--- src/rtl/trap_sequencer.sv ---
// M-mode trap sequencer: owns the trap CSRs, sequences trap entry and MRET return,
// and issues a one-cycle PC redirect to fetch while holding the pipeline with o_busy.
module trap_sequencer #(
   parameter logic [31:0] MTVEC_RESET = 32'h0000_0000,
   parameter bit          VECTORED_EN = 1'b1
) (
   input  logic        i_clk,
   input  logic        i_rst_n,
   input  logic        i_trap_req,
   input  logic [4:0]  i_trap_cause,
   input  logic [31:0] i_trap_tval,
   input  logic [31:0] i_pc,
   input  logic        i_mret,
   input  logic        i_csr_we,
   input  logic [11:0] i_csr_addr,
   input  logic [31:0] i_csr_wdata,
   output logic [31:0] o_csr_rdata,
   output logic        o_csr_hit,
   output logic        o_busy,
   output logic        o_redirect,
   output logic [31:0] o_redirect_pc,
   output logic        o_mie
);

   localparam logic [11:0] AddrMstatus  = 12'h300;
   localparam logic [11:0] AddrMtvec    = 12'h305;
   localparam logic [11:0] AddrMscratch = 12'h340;
   localparam logic [11:0] AddrMepc     = 12'h341;
   localparam logic [11:0] AddrMcause   = 12'h342;
   localparam logic [11:0] AddrMtval    = 12'h343;

   typedef enum logic [1:0] {StIdle, StTrapRedir, StRetRedir} state_e;

   state_e      state_q, state_d;
   logic        mie_q, mie_d;
   logic        mpie_q, mpie_d;
   logic [31:2] mtvec_base_q, mtvec_base_d;
   logic        mtvec_mode_q, mtvec_mode_d;
   logic [31:0] mscratch_q, mscratch_d;
   logic [31:2] mepc_q, mepc_d;
   logic [31:0] mcause_q, mcause_d;
   logic [31:0] mtval_q, mtval_d;

   // mepc is word aligned, so the low PC bits never reach a register.
   logic unused_pc;
   assign unused_pc = ^i_pc[1:0];

   always_ff @(posedge i_clk or negedge i_rst_n) begin
      if (!i_rst_n) begin
         state_q      <= StIdle;
         mie_q        <= 1'b0;
         mpie_q       <= 1'b0;
         mtvec_base_q <= MTVEC_RESET[31:2];
         mtvec_mode_q <= MTVEC_RESET[0] & VECTORED_EN;
         mscratch_q   <= 32'h0;
         mepc_q       <= 30'h0;
         mcause_q     <= 32'h0;
         mtval_q      <= 32'h0;
      end else begin
         state_q      <= state_d;
         mie_q        <= mie_d;
         mpie_q       <= mpie_d;
         mtvec_base_q <= mtvec_base_d;
         mtvec_mode_q <= mtvec_mode_d;
         mscratch_q   <= mscratch_d;
         mepc_q       <= mepc_d;
         mcause_q     <= mcause_d;
         mtval_q      <= mtval_d;
      end
   end

   always_comb begin
      state_d       = state_q;
      mie_d         = mie_q;
      mpie_d        = mpie_q;
      mtvec_base_d  = mtvec_base_q;
      mtvec_mode_d  = mtvec_mode_q;
      mscratch_d    = mscratch_q;
      mepc_d        = mepc_q;
      mcause_d      = mcause_q;
      mtval_d       = mtval_q;
      o_redirect    = 1'b0;
      o_redirect_pc = 32'h0;

      case (state_q)
         StIdle: begin
            if (i_trap_req) begin
               // The faulting instruction does not retire: any CSR write and MRET are dropped.
               mepc_d   = i_pc[31:2];
               mcause_d = {27'b0, i_trap_cause};
               mtval_d  = i_trap_tval;
               mpie_d   = mie_q;
               mie_d    = 1'b0;
               state_d  = StTrapRedir;
            end else begin
               if (i_csr_we) begin
                  case (i_csr_addr)
                     AddrMstatus: begin
                        if (!i_mret) begin
                           mie_d  = i_csr_wdata[3];
                           mpie_d = i_csr_wdata[7];
                        end
                     end
                     AddrMtvec: begin
                        mtvec_base_d = i_csr_wdata[31:2];
                        mtvec_mode_d = i_csr_wdata[0] & VECTORED_EN;
                     end
                     AddrMscratch: mscratch_d = i_csr_wdata;
                     AddrMepc:     mepc_d     = i_csr_wdata[31:2];
                     AddrMcause:   mcause_d   = i_csr_wdata;
                     AddrMtval:    mtval_d    = i_csr_wdata;
                     default: ;
                  endcase
               end
               if (i_mret) begin
                  mie_d   = mpie_q;
                  mpie_d  = 1'b1;
                  state_d = StRetRedir;
               end
            end
         end
         StTrapRedir: begin
            // Exceptions always target BASE, even in vectored mode.
            o_redirect    = 1'b1;
            o_redirect_pc = {mtvec_base_q, 2'b00};
            state_d       = StIdle;
         end
         StRetRedir: begin
            o_redirect    = 1'b1;
            o_redirect_pc = {mepc_q, 2'b00};
            state_d       = StIdle;
         end
         default: state_d = StIdle;
      endcase
   end

   always_comb begin
      o_csr_hit   = 1'b1;
      o_csr_rdata = 32'h0;
      case (i_csr_addr)
         AddrMstatus:  o_csr_rdata = {19'b0, 2'b11, 3'b0, mpie_q, 3'b0, mie_q, 3'b0};
         AddrMtvec:    o_csr_rdata = {mtvec_base_q, 1'b0, mtvec_mode_q};
         AddrMscratch: o_csr_rdata = mscratch_q;
         AddrMepc:     o_csr_rdata = {mepc_q, 2'b00};
         AddrMcause:   o_csr_rdata = mcause_q;
         AddrMtval:    o_csr_rdata = mtval_q;
         default:      o_csr_hit   = 1'b0;
      endcase
   end

   assign o_busy = (state_q != StIdle) | i_trap_req | i_mret;
   assign o_mie  = mie_q;

endmodule

--- config.mk ---
export PLATFORM = asap7
export DESIGN_NAME = trap_sequencer
export DESIGN_NICKNAME = d
export VERILOG_FILES = /design/src/rtl/trap_sequencer.sv
export SDC_FILE = /design/constraint.sdc
export NUM_CORES = 1
export LEC_CHECK = 0
export BUFFER_PORTS_ARGS = -buffer_cell BUFx2_ASAP7_75t_R
export CAP_MARGIN = 20
export CORE_MARGIN = 1
export CORE_UTILIZATION = 53
export CORNER = WC
export CTS_BUF_LIST = BUFx8_ASAP7_75t_R
export DETAILED_ROUTE_END_ITERATION = 12
export MAX_ROUTING_LAYER = M5
export PLACE_DENSITY = 0.86
export REMOVE_ABC_BUFFERS = 1
export SLEW_MARGIN = 10
export SYNTH_ARGS = -nofsm -noshare
export SYNTH_HDL_FRONTEND = slang
export SYNTH_SLANG_ARGS = --single-unit
--- constraint.sdc ---
# times in ps, capacitances in fF
create_clock -name i_clk -period 435 [get_ports i_clk]
set_input_delay 21.75 -clock i_clk [delete_from_list [all_inputs] [get_ports i_clk]]
set_output_delay 21.75 -clock i_clk [all_outputs]
set_load 0.5 [all_outputs]
Yosys cells after proc, flatten, opt, wreduce, memory -nomap -nowiden
Cells that the tools add are included.

cells by class
  equality and inequality tests = 9
  muxes and demuxes = 24
  bitwise gates (word level) = 3
  reduce and logical (&&, ||, !) cells = 16

operators with widths
  kind                                                                      count
  32-bit 2-to-1 mux                                                         6
  32-bit case mux with 6 select lines                                       1
  30-bit 2-to-1 mux                                                         3
  12-bit by 10-bit equality test with 1-bit output (second input constant)  6
  32-bit case mux with 2 select lines                                       1
  3-bit AND reduction                                                       4
  1-bit 2-to-1 mux                                                          10
  2-bit nonzero test                                                        5
  4-bit AND reduction                                                       2
  2-bit 2-to-1 mux                                                          3
  3-bit nonzero test                                                        2
  6-bit OR reduction                                                        1
  3-bit inequality test (second input constant)                             1
  2-bit by 1-bit equality test with 1-bit output (second input constant)    1
  2-bit equality test (second input constant)                               1
  2-bit logical NOT                                                         1
  1-bit OR                                                                  2
  2-bit OR reduction                                                        1
  1-bit inverter                                                            1

word-level totals
  flip-flop bits (word level) = 161
  output and inout port bits = 68
  logic and storage cells = 61

Logic depth before layout (Yosys ltp)
Gate-level depths: netlist of run 1.

  depth in word-level cells = 5
  gate-level depth with buffers = 7

Worst setup path before layout of run 1
Ideal clock, no wire load.

  path kind = flip-flop to flip-flop
  start point = register state_q[0]
  end point = register mcause_q[11]
  library setup time = 33.3 ps
  arrival time = 397.8 ps
  data required time = 401.7 ps
  setup slack = 3.9 ps
  stages on the path, launching flop included = 7
  buffers on the path = 2
  cell sequence = DFFASRHQNx1 AND2x2 AND5x1 AND3x1 BUFx2 AO32x1 BUFx2

between the ends
  longest elaborated chain between the ends = 2

RTL lines
  element                        RTL line  source
  from (decl)                    34        state_e state_q, state_d;
  from (signal assigned)         50        state_q <= StIdle;
  from (signal assigned)         60        state_q <= state_d;
  2-bit logical NOT              85        case (state_q)
  3-bit AND reduction (no line)  n/a
  to (signal assigned)           67        mcause_q <= mcause_d;
  to (decl)                      41        logic [31:0] mcause_q, mcause_d;

No other way between the ends.
A chain may end at the register's enable or synchronous reset.

Worst setup path after layout of run 1
  start point = register state_q[0]
  end point = output port o_redirect_pc[4]

between the ends
  longest elaborated chain between the ends = 2
  elaborated cells on any way between the ends = 3

RTL lines
  element                                                                                       RTL line  source
  2-bit equality test / 2-bit by 1-bit equality test with 1-bit output (equally long branches)  85
  32-bit case mux with 2 select lines (*)                                                       85
  to (decl)                                                                                     21        output logic [31:0] o_redirect_pc,

Mark *: on every way between the ends. The rest lies on a longest branch, timed or not.

==> metrics.txt, run 1 <==
Critical Path RT 413 ps; clk root buf BUFx8; sequential fraction of the synthesis area 43.27%; Worst setup SP type flop; WL M2 1095 um; fmax 2332 MHz; ant diodes 0; final setup fails 0; global-route wire length before repair ~6400 um; post-detail-place hpwl 2756 um; slew margin rel. 55.92%; WL M3 approximately 2100 um; Hold Path Cell Cnt 3; GP Congestion 0.6615; WP data arrival 407 ps; leakage power 2.016 uW; PD cells 3979 mW/mm^2; total CTS buffers 17; Combinational Power Share a little under a quarter; Die H 18.31 um; sequential cell area 61.03 sq um; RSZ-0062 raised after global routing true; synth top area cells DFFASRHQNx1 (43%), AO221x1 (6.5%), BUFx2 (5.9%); Initial DRC Count 524; # clock sinks ~160; worst hold start i_csr_wdata[7]; pre-CTS setup slack about 10 ps; utilization after layout 68.03%; Sequential Power Share 39.3%; synth warn 1; antenna-violating nets left 0; area post-placement ~160 sq um; clock-pin slew on the worst setup and hold paths 25 ps; H-tree depth 4; run status completed; DIE AREA 335.4 sq um; core footprint 263.3 sq um; Max VDD drop ~2.3 mV; DR WL/cell 2.562 um; most frequent cells in the layout BUFx2 (378), INVx1 (168), DFFASRHQNx1 (161), TIEHIx1 (161), AND2x2 (76); Syn Inst Count 1036; fin. max-slew vios 0; drt first pass iters 5; Yosys reg bits 161; Max Root-Sink Buffers 2; DRC viols 0; CP Class reg2out; design area 179.1 sq um; Vias/cell 7.947; area leader, netlist DFFASRHQNx1; Area growth, synth to finish 27.00%; # IOs 186; crit path capture type output port; most common cell after layout, fill and taps aside BUFx2; Filler Cells Inserted 1175; worst reg2reg path depth 5; floorplan row count 60; Tightest Pin Transition 141.1 ps; total negative slack 0 ps; Yosys cell types 33; Total Power 712.7 uW; DR vias around 13000; Clock Skews 5.284 ps; WL M4 829 um; Net count, final about 1600; largest net degree at the start of global routing between 50 and 60; Tcrit/Tclk final 98.58%; CTS tree done; MaxCap Viol Count 0; Hold Crit Class in2reg; Overall Global Routing Usage between 10% and 20%; Switching Share about a third; Clk pwr share 37.3%; Syn Area/Cell around 0.14 sq um; Pint 466.5 uW; Clk Latency, worst-skew pair 92 ps; share of Yosys cell area claimed by the top area cell type a little over two fifths; peak fanout along the critical path 10; Sw Pwr roughly 240 uW; IO Port Bufs 181; DIE WIDTH 18.31 um; Worst Slack Setup Final 6.165 ps; post-route minimum period 428.8 ps; Starting Density between 50% and 60%; share of cells above drive strength 1 43.38%; Post-Syn Area 141.0 sq um; number of global-route vias before repair 11740; area of the multi-input gates 63.03 sq um; total gr overflow 0; launch point of the worst path state_q[0]; hold violation count in the final report 0; Reg2Reg Launch Point state_q[0]; Total Wirelength 4194 um
## path summary, 6_finish.rpt
kind | to | slack, ps
worst max-delay path | o_redirect_pc[4] | 6
worst min-delay path | mcause_q[7] | 3
worst max register to register | mepc_q[20] | 7
worst min register to register | mcause_q[17] | 105
max in group asynchronous | mcause_q[12] | 361
min in group asynchronous | mtvec_base_q[4] | 18
## power groups by stage
stage	combinational, uW	clock (uW)	sequential [uW]
after floorplan	88.0	0	283
after global placement	138	0	284
after detailed placement	140	0	285
after CTS	161	265	280
after global routing	174	276	281
final	167	266	280
## what timing repair did
action / in CTS / in global routing
pin swaps: 0 / 1
setup buffers: 0 / 1
hold buffers: 160 / 6
endpoints found under the setup margin: 23 / 55
hold endpoints to repair: 185 / 8
## layout make-up
type	count	area share [%]
well taps	120	1.953
multi-input cells	578	35.19
clock inverters	13	1.034
flip-flops and latches	161	34.07
tie cells	163	3.980
repair buffers	413	17.74
clock buffers	19	1.856
inverters	170	4.175
## flip-flops by register name (all words and copies together), names as in the netlist
name,count
mcause_q,32
mepc_q,30
mpie_q,1
mscratch_q,32
mtval_q,32
mtvec_base_q,30
mtvec_mode_q,1
o_mie,1
state_q,2
## routing by layer
layer	share of wire, %	GRT usage, %	vias up
M1	-	-	4503
M2	26	32.77	6646
M3	50	30.96	1641
M4	20	4.515	220
M5	4.3	4.118	0
M6	0	-	0
M7	0	-	-
## Yosys cell counts, drive strengths merged
library cell and instances:
TIELO 1, OAI22 30, OA21 65, OR2 5
AO32 29, AOI21 3, AO21 37, AO33 17
OR4 62, AO221 63, NOR3 2, AO222 2
AND3 51, AND4 63, NOR2 21, OR5 5
DFFASRHQN 161, OAI21 3, NAND2 8, AND2 76
OR3 12, INV 170, BUF 125, AND5 6
OA31 2, OA211 12, AOI221 4, TIEHI 1
## per-stage QoR
stage	std cells	hold WS, ps
6_report	1637	3.389
5_1_grt	1637	0.1317
4_1_cts	1630	0.1798
3_5_place_dp	1438	48.42
3_3_place_gp	1438	48.69
2_1_floorplan	1072	-6.498
## worst max-delay path: stages (launching register included)
cell	delay, ps
DFFASRHQNx1	113
OR2x4	83
BUFx6f	49
OAI22x1	31
BUFx2	37
## cells by family (layout without fill, tap and decap cells)
family,count (synthesis),in the layout,synth area share [%]
AO/OA/AOI/OAI,267,267,23.70
other,2,163,0.06202
AND/OR/NAND/NOR,311,311,20.96
flip-flops,161,161,43.27
buffers and inverters,295,615,12.00
Note: power is estimated with default switching activity, not from simulation.
==> run 2, diff against run 1 <==
--- a/config.mk
+++ b/config.mk
@@ -12,6 +12,7 @@
 export CORNER = WC
 export CTS_BUF_LIST = BUFx8_ASAP7_75t_R
 export DETAILED_ROUTE_END_ITERATION = 12
+export HOLD_SLACK_MARGIN = 10.0
 export MAX_ROUTING_LAYER = M5
 export PLACE_DENSITY = 0.86
 export REMOVE_ABC_BUFFERS = 1
==> metrics.txt, run 2 (synthesis gave the netlist of run 1 again) <==
most frequent cells in the layout BUFx2 (359), INVx1 (168), DFFASRHQNx1 (161), TIEHIx1 (161), AND2x2 (76) (was BUFx2 (378), INVx1 (168), DFFASRHQNx1 (161), TIEHIx1 (161), AND2x2 (76)); CP Class reg2out (unchanged); design area 177.6 sq um (was 179.1 sq um); GP Congestion 0.6615 (unchanged); area post-placement 161.4 sq um (unchanged); core footprint 263.3 sq um (unchanged); DIE WIDTH 18.31 um (unchanged); clk root buf BUFx8 (unchanged); Starting Density 53.57% (unchanged); fin. max-slew vios 0 (unchanged); Hold Crit Class in2reg (unchanged); global-route wire length before repair 6370 um (was 6366 um); Tightest Pin Transition 142.0 ps (was 141.1 ps); utilization after layout 67.46% (was 68.03%); antenna-violating nets left 0 (unchanged); floorplan row count 60 (unchanged); DR vias 12880 (was 13010); total CTS buffers 17 (unchanged); drt first pass iters 5 (unchanged); Vias/cell 7.962 (was 7.947); Max VDD drop 2.273 mV (was 2.298 mV); Overall Global Routing Usage 19.35% (was 19.26%); Worst setup SP type flop (unchanged); total gr overflow 0 (unchanged); leakage power 1.994 uW (was 2.016 uW); # IOs 186 (unchanged); crit path capture type output port (unchanged); Top Registers mcause_q x32, mscratch_q x32, mtval_q x32 (unchanged); # clock sinks 161 (unchanged); PD cells 4002 mW/mm^2 (was 3979 mW/mm^2); RSZ-0062 raised after global routing true (unchanged); final setup fails 0 (unchanged); Die H 18.31 um (unchanged); Hold Path Cell Cnt 4 (was 3); Worst Slack Setup Final 4.719 ps (was 6.165 ps); Clk Latency, worst-skew pair 92 ps (about the same); Non-Filler Instances 1618 (was 1637); CTS tree done (unchanged); Net count, final 1603 (was 1622); Clock Skews 5.221 ps (was 5.284 ps); largest net degree at the start of global routing 59 (unchanged); Area growth, synth to finish 25.94% (was 27.00%); DRC viols 0 (unchanged); peak fanout along the critical path 13 (was 10); Tcrit/Tclk final 98.92% (was 98.58%); pre-CTS setup slack 9.743 ps (unchanged); Inst Count DP 1438 (unchanged); IO Port Bufs 181 (unchanged); number of global-route vias before repair 11680 (was 11740); clock-pin slew on the worst setup and hold paths 29 ps (was 25 ps); ant diodes 0 (unchanged); Filler Cells Inserted 1179 (was 1175); DIE AREA 335.4 sq um (unchanged); hold violation count in the final report 0 (unchanged); MaxCap Viol Count 0 (unchanged); WP data arrival 409 ps (was 407 ps); slew margin rel. 55.64% (was 55.92%); Initial DRC Count 508 (was 524); post-route minimum period 430.3 ps (was 428.8 ps); worst reg2reg path depth 5 (unchanged); most common cell after layout, fill and taps aside BUFx2 (unchanged); Max Root-Sink Buffers 2 (unchanged); H-tree depth 4 (unchanged); DR WL/cell 2.590 um (was 2.562 um); total negative slack 0 ps (unchanged); share of cells above drive strength 1 42.66% (was 43.38%); Total Wirelength 4190 um (was 4194 um); post-detail-place hpwl 2756 um (unchanged); Critical Path RT 413 ps (about the same); fmax 2324 MHz (was 2332 MHz); run status completed (unchanged)
[run 2: worst paths after layout]
path,end,slack (ps),from
setup / recovery,o_redirect_pc[2],5,state_q[0]
hold / removal,mepc_q[23],12,i_pc[23]
setup reg to reg,mepc_q[20],6,state_q[0]
hold reg to reg,mcause_q[17],105,mcause_q[17]
max in group asynchronous,mcause_q[12],358,i_rst_n
min in group asynchronous,mtvec_base_q[4],15,i_rst_n
[run 2: what timing repair did]
item,in CTS,in global routing
hold endpoints to repair,200,2
endpoints found under the setup margin,23,55
setup buffers,0,1
hold buffers,145,2
pin swaps,0,1
[run 2: critical path, cell delays in order (launching register included)]
cell,delay [ps]
DFFASRHQNx1,113
OR2x4,82
BUFx6f,51
OAI22x1,31
BUFx2,38
[run 2: per-stage QoR]
stage / hold slack [ps] / power, uW
floorplan: -6.498 / 370.8
global placement: 48.69 / 422.8
detailed placement: 48.42 / 425.4
CTS: 11.99 / 704.8
global route: 10.03 / 728.7
finish: 11.92 / 710.9
[run 2: per-layer routing]
metal / track usage, % / up-vias / wire length, um
M3: 31.32 / 1665 / 2100
M6: - / 0 / 0
M1: - / 4465 / -
M2: 32.76 / 6556 / 1089
M7: - / - / 0
M5: 4.023 / 0 / 166
M4: 4.549 / 196 / 833
[run 2: layout make-up]
class,count,area (sq um),area share (%)
clock buffers,19,3.324,1.871
clock inverters,13,1.852,1.042
inverters,170,7.480,4.211
multi-input cells,578,63.03,35.48
flip-flops and latches,161,61.03,34.36
well taps,120,3.499,1.970
tie cells,163,7.130,4.014
repair buffers,394,30.28,17.05
[run 2: power breakdown]
part	internal [uW]	leakage [uW]	switching, uW
logic	72.6	1.58	90.0
registers	263	0.327	16.6
clock network	129	0.0829	138
